## src/rtl/dac_writer.sv

```systemverilog
// dac_writer: serial transmitter for a 12-bit SPI-style DAC (DAC7311-class).
//
// One sample is accepted per valid/ready handshake. It is sent as a 16-bit
// frame, MSB first: {mode[1:0], sample[11:0], 2'b00}. SYNC is low for the
// whole frame and is then held high for FRAME_GAP SCLK periods. The DAC
// samples DIN on SCLK falling edges. DIN changes only at SCLK period
// boundaries.
//
// Parameters:
//   CLOCK_DIV : clk cycles per SCLK period (power of two, >= 2)
//   FRAME_GAP : whole SCLK periods of SYNC-high after a frame (0 allowed)
//
// Ports:
//   clk        in   system clock
//   reset      in   synchronous, active-high reset
//   in_valid   in   sample offered
//   in_ready   out  sample can be accepted (IDLE only)
//   in_data    in   12-bit unsigned sample
//   pd         in   2-bit power-down mode (only with DAC_WRITER_PD_EN)
//   dac_sclk   out  serial clock, idles high
//   dac_sync_n out  frame select, active low, idles high
//   dac_din    out  serial data
//   busy       out  state is not IDLE
//   done       out  one-cycle pulse when a frame completes
//
// Optional feature: define DAC_WRITER_PD_EN to add the pd input. pd is
// latched at accept into frame bits [15:14]. Without the macro those bits
// are always 00.
module dac_writer #(
  parameter int CLOCK_DIV = 16,
  parameter int FRAME_GAP = 1
) (
  input  logic        clk,
  input  logic        reset,
  input  logic        in_valid,
  output logic        in_ready,
  input  logic [11:0] in_data,
`ifdef DAC_WRITER_PD_EN
  input  logic [1:0]  pd,
`endif
  output logic        dac_sclk,
  output logic        dac_sync_n,
  output logic        dac_din,
  output logic        busy,
  output logic        done
);

  localparam int DW = (CLOCK_DIV > 2) ? $clog2(CLOCK_DIV) : 1;
  localparam int GW = (FRAME_GAP > 2) ? $clog2(FRAME_GAP) : 1;
  localparam logic [GW-1:0] GAP_LAST = (FRAME_GAP > 0) ? GW'(FRAME_GAP - 1) : '0;

  typedef enum logic [1:0] {
    IDLE  = 2'd0,
    SHIFT = 2'd1,
    GAP   = 2'd2
  } state_t;

  state_t        state_q;
  logic [DW-1:0] div_q;
  logic [DW-1:0] div_d;
  logic [3:0]    bitcnt_q;
  logic [GW-1:0] gapcnt_q;
  // Bit 15 of the frame goes straight to DIN at accept, so only bits
  // [14:0] need to be held for shifting.
  logic [14:0]   shift_q;
  logic          sclk_q;
  logic          sync_n_q;
  logic          din_q;
  logic          done_q;
  logic          tick_s;
  logic [15:0]   frame_s;

  // Next divider value and end-of-SCLK-period strobe.
  assign div_d  = div_q + DW'(1);
  assign tick_s = &div_q;

`ifdef DAC_WRITER_PD_EN
  assign frame_s = {pd, in_data, 2'b00};
`else
  assign frame_s = {2'b00, in_data, 2'b00};
`endif

  // Handshake and status decode directly from the state register.
  assign in_ready   = (state_q == IDLE);
  assign busy       = (state_q != IDLE);
  assign dac_sclk   = sclk_q;
  assign dac_sync_n = sync_n_q;
  assign dac_din    = din_q;
  assign done       = done_q;

  // Frame sequencer with registered serial outputs.
  always_ff @(posedge clk) begin
    if (reset) begin
      state_q  <= IDLE;
      div_q    <= '0;
      bitcnt_q <= 4'd0;
      gapcnt_q <= '0;
      shift_q  <= 15'd0;
      sclk_q   <= 1'b1;
      sync_n_q <= 1'b1;
      din_q    <= 1'b0;
      done_q   <= 1'b0;
    end else begin
      done_q <= 1'b0;
      case (state_q)
        IDLE: begin
          div_q    <= '0;
          sclk_q   <= 1'b1;
          sync_n_q <= 1'b1;
          din_q    <= 1'b0;
          if (in_valid) begin
            shift_q  <= frame_s[14:0];
            bitcnt_q <= 4'd0;
            sync_n_q <= 1'b0;
            din_q    <= frame_s[15];
            state_q  <= SHIFT;
          end
        end
        SHIFT: begin
          div_q  <= div_d;
          // SCLK is high for the first half of each period and falls
          // mid-period, where the DAC samples DIN.
          sclk_q <= ~div_d[DW-1];
          if (tick_s) begin
            if (bitcnt_q != 4'd15) begin
              shift_q  <= {shift_q[13:0], 1'b0};
              din_q    <= shift_q[14];
              bitcnt_q <= bitcnt_q + 4'd1;
            end else begin
              sclk_q   <= 1'b1;
              sync_n_q <= 1'b1;
              din_q    <= 1'b0;
              done_q   <= 1'b1;
              gapcnt_q <= '0;
              state_q  <= (FRAME_GAP > 0) ? GAP : IDLE;
            end
          end
        end
        GAP: begin
          // The divider keeps running so the gap is a whole number of
          // SCLK periods. gapcnt_q counts the elapsed periods.
          div_q    <= div_d;
          sclk_q   <= 1'b1;
          sync_n_q <= 1'b1;
          din_q    <= 1'b0;
          if (tick_s) begin
            if (gapcnt_q == GAP_LAST) begin
              state_q <= IDLE;
            end else begin
              gapcnt_q <= gapcnt_q + GW'(1);
            end
          end
        end
        default: begin
          state_q  <= IDLE;
          sclk_q   <= 1'b1;
          sync_n_q <= 1'b1;
          din_q    <= 1'b0;
        end
      endcase
    end
  end

endmodule
```

## config.mk

```make
export PLATFORM = ihp-sg13g2
export DESIGN_NAME = dac_writer
export DESIGN_NICKNAME = d
export VERILOG_FILES = /design/src/rtl/dac_writer.sv
export SDC_FILE = /design/constraint.sdc
export NUM_CORES = 1
export LEC_CHECK = 0
export BUFFER_PORTS_ARGS = -buffer_cell sg13g2_buf_1
export CAP_MARGIN = 15
export CORE_MARGIN = 30
export CORE_UTILIZATION = 52
export CTS_CLUSTER_SIZE = 7
export DETAILED_ROUTE_END_ITERATION = 12
export GPL_TIMING_DRIVEN = 0
export PLACE_DENSITY = 0.86
export REMOVE_ABC_BUFFERS = 1
export SLEW_MARGIN = 5
export SYNTH_ARGS = -nofsm -noshare
export SYNTH_HDL_FRONTEND = slang
export SYNTH_SLANG_ARGS = --single-unit
```

## constraint.sdc

```tcl
create_clock -name clk -period 1 [get_ports clk]
set_input_delay 0.2 -clock clk [delete_from_list [all_inputs] [get_ports clk]]
set_output_delay 0.2 -clock clk [all_outputs]
set_load 0.1 [all_outputs]
```

# After elaboration in Yosys (flattened, before gate mapping)
# Cells that the tools add are included.
# op_classes
addsub,3
eq_ne,9
mux,28
bitwise_logic,3
reduce_logical,13
# op_table
cell,count
15-bit two-way mux,3
15-bit case mux with 2 select lines,1
4-bit case mux with 2 select lines,2
4-bit two-way mux,3
"2-bit inequality test, second input constant",6
4-bit AND reduction,3
1-bit two-way mux,11
2-bit two-way mux,5
"4-bit by 1-bit adder with 4-bit output, second input constant",2
2-bit nonzero test,4
2-bit case mux with 3 select lines,1
5-bit AND reduction,1
"4-bit inequality test, second input constant",1
1-bit case mux with 2 select lines,2
2-bit OR reduction,2
1-bit inverter,3
3-bit OR reduction,1
"2-bit by 1-bit equality test with 1-bit output, second input constant",1
"2-bit equality test, second input constant",1
2-bit zero test,1
2-bit AND reduction,1
"1-bit adder, second input constant",1
# totals
register_bits,30
input_bits,15
output_inout_bits,6
wordCells,65

# Depth between registers and ports, before layout
# Gate-level depths: netlist of the first run.
# depth
ltp_word,4
ltp_mapped,6
depth_no_buf,4

# Least setup slack after synthesis of the first run
# Ideal clock, no wire load.
# synth_path
path_kind,reg2out
startpoint,register state_q[1]
endpoint,output busy
t_arrival_ps,1047
required_time_ps,800
slack_ps,-247
stages_incl_launch_ff,3
path_buffers,0
path_cell_list,dfrbpq_1 -> nor2_2 -> inv_1
# synth_via
elab_chain_len,1
# synth_lines
item,line_no,rtl
start: declaration,58,state_t state_q;
start signal: assignment,135,state_q <= (FRAME_GAP > 0) ? GAP : IDLE;
2-bit nonzero test,85,assign busy = (state_q != IDLE);
end: declaration,44,"output logic busy,"
# Every way passes these cells.

# Worst setup path after layout of the first run
# layout_path
startpoint,register bitcnt_q[2]
endpoint,register shift_q[3]
# layout_via
elab_chain_len,3
# layout_lines
item,line_no,rtl
start: declaration,61,logic [3:0] bitcnt_q;
start signal: assignment,128,bitcnt_q <= bitcnt_q + 4'd1;
4-bit inequality test,125,if (bitcnt_q != 4'd15) begin
2-bit inequality test (no source line),n/a,
4-bit AND reduction (no source line),n/a,
end signal: assignment,112,shift_q <= frame_s[14:0];
end signal: assignment,126,"shift_q <= {shift_q[13:0], 1'b0};"
end: declaration,65,logic [14:0] shift_q;
# Every way passes these cells.
# A chain may end at the register's enable or synchronous reset.

==> out/qor_table.md, run 1 <==
| Result | This run |
|---|---|
| Peak Freq | 0.981 GHz |
| RSZ-0062 raised after global routing | true |
| Post-route antenna net violation count | 0 |
| RR Endpoint | shift_q[3] |
| Cell Pwr Density | 639 nW/um^2 |
| FF-to-FF Start | bitcnt_q[2] |
| Critical Path End | shift_q[3] |
| Root cell of the clock tree | sg13g2_buf_4 |
| Pins over their fanout limit | 0 |
| Sinks on Clock Net | 27 |
| Number of buffers created by CTS | 5 |
| Port bufs | 20 |
| Initial antenna violation count | 0 |
| Metal4 WL post-DR | 427 um |
| Global-route wire length before repair | 8180 um |
| Min-Delay Startpoint | in_data[0] |
| Post-synthesis area per instance | 17.1 um^2 |
| Chip Width | 132 um |
| Number of instances in the synthesized netlist | 159 |
| HP Class | in -> reg |
| Tightest hold margin | 0.178 ns |
| Final routed DRC violation total | 0 |
| Number of failing hold endpoints at the final stage | 0 |
| Die Height | 132 um |
| Type of element launching the critical path | flip-flop |
| Total via count in the routed design | 1,353 |
| Count of antenna diodes in the layout | 0 |
| Later-pin clock latency in the skew report | 0.19 ns |
| Total routing usage reported by global routing | 0.0410 |
| Length in cells of the worst reg-to-reg path | 6 |
| I/O pins | 21 |
| Violated checks | negative setup slack |
| Final setup margin | -0.0194 ns |
| Wire length reported by the detailed router | 5560 um |
| # fillers | 241 |
| Placement-stage worst setup slack | -0.381 ns |
| Final worst path period need | 1.02 ns |
| Crit path capture type | flip-flop |
| Clock slew seen by the registers of the worst setup and hold paths | 0.05 ns |
| Crit path DAT | 1.08 ns |
| Layout Nets | 251 |
| Pre-antenna DRT Iters | 4 |
| Launching instance or port of the critical path | bitcnt_q[2] |
| CTS tree | done |
| Data required time at the worst endpoint | 1.06 ns |
| Period Utilization, post-route | 1.02 |
| Remaining Overflow, GRT | 0 |
| Initial Utilization | 0.525 |
| Core region area | 5170 um^2 |
| Category of the critical setup timing path | reg -> reg |
| Yosys warning count | 1 |
| Flops & latches, synth | 27 |
| Final weighted congestion of routability-driven global placement | 0.473 |
| Number of global-route vias before repair | 1,321 |
| Area Overhead vs Synth | 26.1% |
| Slew at the pin closest to its max-slew limit | 0.427 ns |
| Max-slew violation total from the final report | 0 |
| Drt wl/cell | 23.6 um |
| Length of routed Metal3 wiring | 2010 um |
| Metal2 Wirelength | 3120 um |
| IR Drop Worst-Case VDD | 5.12 mV |
| Leakage power | 0.132 uW |
| R2R Setup Slk | -0.02 ns |
| Post-synth cell types | 30 |
| Max Cap Violations | 0 |
| Synth Cell Area | 2720 um^2 |
| Mean number of vias per cell | 5.76 |
| Fraction of final layout cells sized beyond drive strength 1 | 0.255 |
| Peak fanout along the critical path | 8 |
| Slew HR | 0.830 |
| Number of placement rows | 19 |
| Total of endpoints with negative setup slack in the final report | 4 |
| CTS max path bufs | 2 |
| Sum of net half-perimeters after detailed placement | 3790 um |
| Highest metal layer with signal wires | Metal4 |
| Most instantiated flip-flop cell in the synthesis netlist | sg13g2_dfrbpq_1 |
| Number of violations reported at the end of detailed-routing iteration 0 | 68 |
| Pin count of the biggest net entering global routing | 9 |
| Share of synthesized area occupied by flip-flops and latches | 0.487 |
| Max Clock Skew | 0.00545 ns |
| Die Footprint | 17,500 um^2 |
| H-tree level count | 2 |
| Number of buffers added to fix hold violations after cts | 0 |
| TAP cells | 0 |
| Outcome | complete, but fails checks |
[cells in the mapped netlist (2+ instances only)]
cell type / number / area, um^2
sg13g2_nand2_1: 6 / 43.5
sg13g2_buf_1: 4 / 29.0
sg13g2_buf_8: 3 / 70.8
sg13g2_dfrbpq_1: 27 / 1320
sg13g2_a22oi_1: 2 / 21.7
sg13g2_and2_1: 3 / 27.2
sg13g2_nand3b_1: 2 / 25.4
sg13g2_xnor2_1: 3 / 43.5
sg13g2_o21ai_1: 6 / 54.4
sg13g2_nor2_1: 22 / 160
sg13g2_a221oi_1: 2 / 29.0
sg13g2_nor3_1: 17 / 154
sg13g2_inv_1: 5 / 27.2
sg13g2_nand3_1: 5 / 45.4
sg13g2_a21oi_1: 8 / 72.6
sg13g2_buf_4: 3 / 43.5
sg13g2_nand4_1: 3 / 32.7
sg13g2_nor4_2: 9 / 196
sg13g2_nor2b_1: 4 / 36.3
sg13g2_nor4_1: 6 / 65.3
sg13g2_nor2_2: 10 / 109
[cells by family (layout without fill, tap and decap cells)]
family                 count (synthesis)  in the layout  share of synthesized area
XOR/XNOR                               3              3                     0.0160
buffers and inverters                 16             66                     0.0661
flip-flops                            27             27                      0.487
AND/OR/NAND/NOR                       93             93                      0.357
AO/OA/AOI/OAI                         19             19                     0.0708
other                                  1             27                    0.00267
[state kept, by name (all words and copies together) (netlist names)]
name and cells:
dac_din 1, div_q 4, dac_sclk 1, done 1, shift_q 13, bitcnt_q 4
state_q 2, dac_sync_n 1
[layout by cell type, fill, tap and decap left out, types with 2 or more instances in the layout]
| master | synthesis | routed |
|---|---|---|
| sg13g2_buf_1 | 4 | 36 |
| sg13g2_tiehi | 1 | 27 |
| sg13g2_nor2_1 | 22 | 22 |
| sg13g2_dfrbpq_1 | 27 | 20 |
| sg13g2_nor3_1 | 17 | 15 |
| sg13g2_nor4_2 | 9 | 11 |
| sg13g2_nor2_2 | 10 | 10 |
| sg13g2_buf_4 | 3 | 9 |
| sg13g2_buf_2 | 1 | 9 |
| sg13g2_a21oi_1 | 8 | 8 |
| sg13g2_dfrbpq_2 | 0 | 7 |
| sg13g2_inv_1 | 5 | 6 |
| sg13g2_o21ai_1 | 6 | 6 |
| sg13g2_nand2_1 | 6 | 6 |
| sg13g2_buf_8 | 3 | 6 |
| sg13g2_nand3_1 | 5 | 5 |
| sg13g2_nor2b_1 | 4 | 4 |
| sg13g2_nor4_1 | 6 | 4 |
| sg13g2_nand4_1 | 3 | 3 |
| sg13g2_xnor2_1 | 3 | 3 |
| sg13g2_nor3_2 | 1 | 3 |
| sg13g2_and2_1 | 3 | 2 |
| sg13g2_a221oi_1 | 2 | 2 |
| sg13g2_a22oi_1 | 2 | 2 |
| sg13g2_nand3b_1 | 2 | 2 |
[area by class of cell]
cell class	count	area [um^2]	area share
Clock buffer	5	72.6	0.0212
Timing Repair Buffer	55	543	0.158
Inverter	5	27.2	0.00795
Clock inverter	1	5.44	0.00159
Tie cell	27	196	0.0572
Multi-Input combinational cell	115	1240	0.364
Sequential cell	27	1340	0.390
[metal layers]
| layer | global-route usage | vias to the layer above |
|---|---|---|
| Metal5 | 0 | - |
| Metal4 | 0 | 0 |
| Metal3 | 0.0589 | 61 |
| Metal2 | 0.111 | 588 |
| Metal1 | - | 704 |
[critical path, stage by stage, from the launching register on]
cell and delay [ns]:
sg13g2_dfrbpq_1 0.22, sg13g2_nand4_1 0.14, sg13g2_buf_2 0.13, sg13g2_nand3_1 0.07, sg13g2_buf_4 0.14, sg13g2_nor2_1 0.06
sg13g2_nor4_2 0.14
[worst min-delay path by stage]
stage	depth (start not counted)	slack (ns)	end
finish	3	0.18	shift_q[2]
global route	3	0.18	shift_q[2]
CTS	3	0.17	shift_q[2]
detailed placement	2	0.30	shift_q[14]
global placement	2	0.30	shift_q[14]
floorplan	1	0.25	shift_q[14]
[stage by stage]
step / cells / instance area (um^2) / utilization / setup TNS, ns / power (uW)
floorplan: 174 / 2750 / - / -6.10 / 1670
global placement: 194 / 2900 / 0.560 / -7.60 / 1720
detailed placement: 211 / 3020 / 0.584 / -4.79 / 1740
CTS: 226 / 3260 / 0.630 / -0.00444 / 2170
global route: 235 / 3420 / 0.662 / -1.11 / 2260
finish: 235 / 3420 / 0.662 / -0.0323 / 2190
[repair_timing]
item,4_1_cts,5_1_grt
gates resized for setup,23,17
setup buffers,10,9
endpoints found under the hold margin,0,0
pin swaps,5,4
setup endpoints to repair,23,21
cloned,0,0
[where the power goes]
group	internal, uW	switching, uW
Clock	188	226
Combinational	101	147
Sequential	1510	21.4
(Power assumes the default switching activity.)
==> inputs of run 2 (changes only) <==
==> constraint.sdc (replaced) <==
create_clock -name clk -period 1 [get_ports clk]
set_input_delay 0.2 -clock clk [delete_from_list [all_inputs] [get_ports clk]]
set_output_delay 0.2 -clock clk [all_outputs]
set_load 0.02 [all_outputs]
==> out/qor_table.md, run 2 (synthesis gave the netlist of run 1 again) <==
| Result | This run | Delta |
|---|---|---|
| Area of the multi-input gates | 1210 um^2 | -2.6% |
| HP Class | in -> reg |  |
| Die Height | 132 um | unchanged |
| Die Footprint | 17,500 um^2 | unchanged |
| Total Power Consumption | 2160 uW | -1.6% |
| Cell Pwr Density | 637 nW/um^2 | -0.39% |
| Max-slew violation total from the final report | 0 | unchanged |
| Wire length reported by the detailed router | 5850 um | +5.3% |
| Initial Utilization | 0.525 | unchanged |
| Final Instance Count excl. Fillers | 239 | +1.7% |
| Biggest register | shift_q |  |
| Number of violations reported at the end of detailed-routing iteration 0 | 144 | +110% |
| Leakage power | 0.130 uW | -1.6% |
| Final core utilization | 0.654 | -0.00772 |
| Period Utilization, post-route | 1.09 | +0.0741 |
| Violated checks | negative setup slack |  |
| Seq. cell area | 1340 um^2 | +0.14% |
| IR Drop Worst-Case VDD | 5.47 mV | +6.9% |
| Placement-stage worst setup slack | -0.381 ns | unchanged |
| RSZ-0062 raised after global routing | true |  |
| H-tree level count | 2 | unchanged |
| Final setup margin | -0.0935 ns | -0.0741 ns |
| Slew at the pin closest to its max-slew limit | 0.225 ns | -0.202 ns |
| Placed cell count | 211 | unchanged |
| Global-route wire length before repair | 7910 um | -3.4% |
| Outcome | complete, but fails checks |  |
| Chip Width | 132 um | unchanged |
| Sum of net half-perimeters after detailed placement | 3790 um | unchanged |
| Leading registers by flop count | shift_q x13, bitcnt_q x4, div_q x4 |  |
| Final weighted congestion of routability-driven global placement | 0.473 | unchanged |
| Final routed DRC violation total | 0 | unchanged |
| R2R Setup Slk | -0.09 ns | -0.07 ns |
| TAP cells | 0 | unchanged |
| Data required time at the worst endpoint | 1.07 ns | about the same |
| Number of buffers created by CTS | 5 | unchanged |
| Number of global-route vias before repair | 1,293 | -2.1% |
| Launching instance or port of the critical path | state_q[0] |  |
| Crit path DAT | 1.16 ns | +0.08 ns |
| CTS tree | done |  |
| Pins over their fanout limit | 0 | unchanged |
| Clock slew seen by the registers of the worst setup and hold paths | 0.05 ns | about the same |
| Total via count in the routed design | 1,419 | +4.9% |
| Leading cell type in the layout, fill and taps excluded | sg13g2_buf_1 |  |
| FF-to-FF Start | state_q[0] |  |
| Root cell of the clock tree | sg13g2_buf_4 |  |
| Number of placement rows | 19 | unchanged |
| Pin count of the biggest net entering global routing | 9 | unchanged |
| Final Instance Area | 3380 um^2 | -1.2% |
| Remaining Overflow, GRT | 0 | unchanged |
| Max Cap Violations | 0 | unchanged |
| Later-pin clock latency in the skew report | 0.20 ns | about the same |
| Number of buffers added to fix hold violations after cts | 0 | unchanged |
| Post-route antenna net violation count | 0 | unchanged |
| Total routing usage reported by global routing | 0.0394 | -0.00154 |
| Area Overhead vs Synth | 24.6% |  |
| Peak Freq | 0.915 GHz | -6.8% |
| Max Clock Skew | 0.00926 ns | +0.00381 ns |
| Drt wl/cell | 24.5 um | +3.5% |
| Min-Delay Startpoint | in_data[2] |  |
| Slew HR | 0.910 | +0.0804 |
| Number of failing hold endpoints at the final stage | 0 | unchanged |
| Core region area | 5170 um^2 | unchanged |
| Type of element launching the critical path | flip-flop |  |
| Cell area reported after detailed placement | 3020 um^2 | unchanged |
| Initial antenna violation count | 0 | unchanged |
| # fillers | 260 | +7.9% |
| Final worst path period need | 1.09 ns | +0.0741 ns |
| Layout Nets | 255 | +1.6% |
| Sinks on Clock Net | 27 | unchanged |
| Commonest cells after routing, fill and taps aside | sg13g2_buf_1 (44), sg13g2_tiehi (27), sg13g2_nor2_1 (21), sg13g2_dfrbpq_1 (19), sg13g2_nor3_1 (17) |  |
| Fraction of final layout cells sized beyond drive strength 1 | 0.226 | -0.0294 |
| Count of antenna diodes in the layout | 0 | unchanged |
| Total of endpoints with negative setup slack in the final report | 15 | +11 |
| CTS max path bufs | 2 | unchanged |
| Number of flip-flops in the largest register | 13 | unchanged |
| Mean number of vias per cell | 5.94 | +3.1% |
| Pre-antenna DRT Iters | 4 | unchanged |
| I/O pins | 21 | unchanged |
| Category of the critical setup timing path | reg -> reg |  |
| Peak fanout along the critical path | 8 | unchanged |
| Crit path capture type | flip-flop |  |
| Port bufs | 20 | unchanged |
## run 2: changes by cell type in the layout (fill, tap and decap cells not counted), sizes merged
cell | previous run | this run
buf | 60 | 64
## run 2: layer usage
metal / wire (um) / global-route usage
Metal2: 3350 / 0.106
Metal3: 2070 / 0.0571
Metal4: 432 / 0
Metal5: 0 / 0
## run 2: stage by stage
stage | hold WS, ns | TNS (ns)
detailed placement | 0.303 | -4.79
global route | 0.188 | -2.07
floorplan | 0.250 | -3.01
finish | 0.190 | -0.827
CTS | 0.171 | -0.0532
global placement | 0.300 | -7.55
## run 2: path summary, 6_finish.rpt
kind                                     to  depth (start not counted)
worst max-delay path             shift_q[3]                          6
worst max register to register   shift_q[3]                          6
worst min-delay path             shift_q[4]                          3
worst min register to register  shift_q[14]                          2
## run 2: power by group
part           internal, uW  total, uW  switching [uW]
clock network           188        419             230
registers              1510       1530            21.3
logic                  89.0        210             121
total                  1780       2160             372
## run 2: critical path, stage by stage, from the launching register on
cell	delay [ns]
sg13g2_dfrbpq_2	0.21
sg13g2_buf_8	0.08
sg13g2_nor2b_2	0.16
sg13g2_nand3_1	0.22
sg13g2_buf_8	0.15
sg13g2_nor2_1	0.07
sg13g2_nor4_1	0.07
## run 2: final cells by class
| type | count | share of cell area |
|---|---|---|
| Sequential cell | 27 | 0.395 |
| Timing Repair Buffer | 59 | 0.158 |
| Clock buffer | 5 | 0.0214 |
| Tie cell | 27 | 0.0579 |
| Clock inverter | 1 | 0.00161 |
| Inverter | 5 | 0.00804 |
| Multi-Input combinational cell | 115 | 0.358 |
## run 2: timing repair
action                                  in CTS  in global routing
setup buffers                                9                 14
pin swaps                                    3                  6
resized for setup                           14                 17
endpoints found under the hold margin        0                  0
endpoints found under the setup margin      21                 21
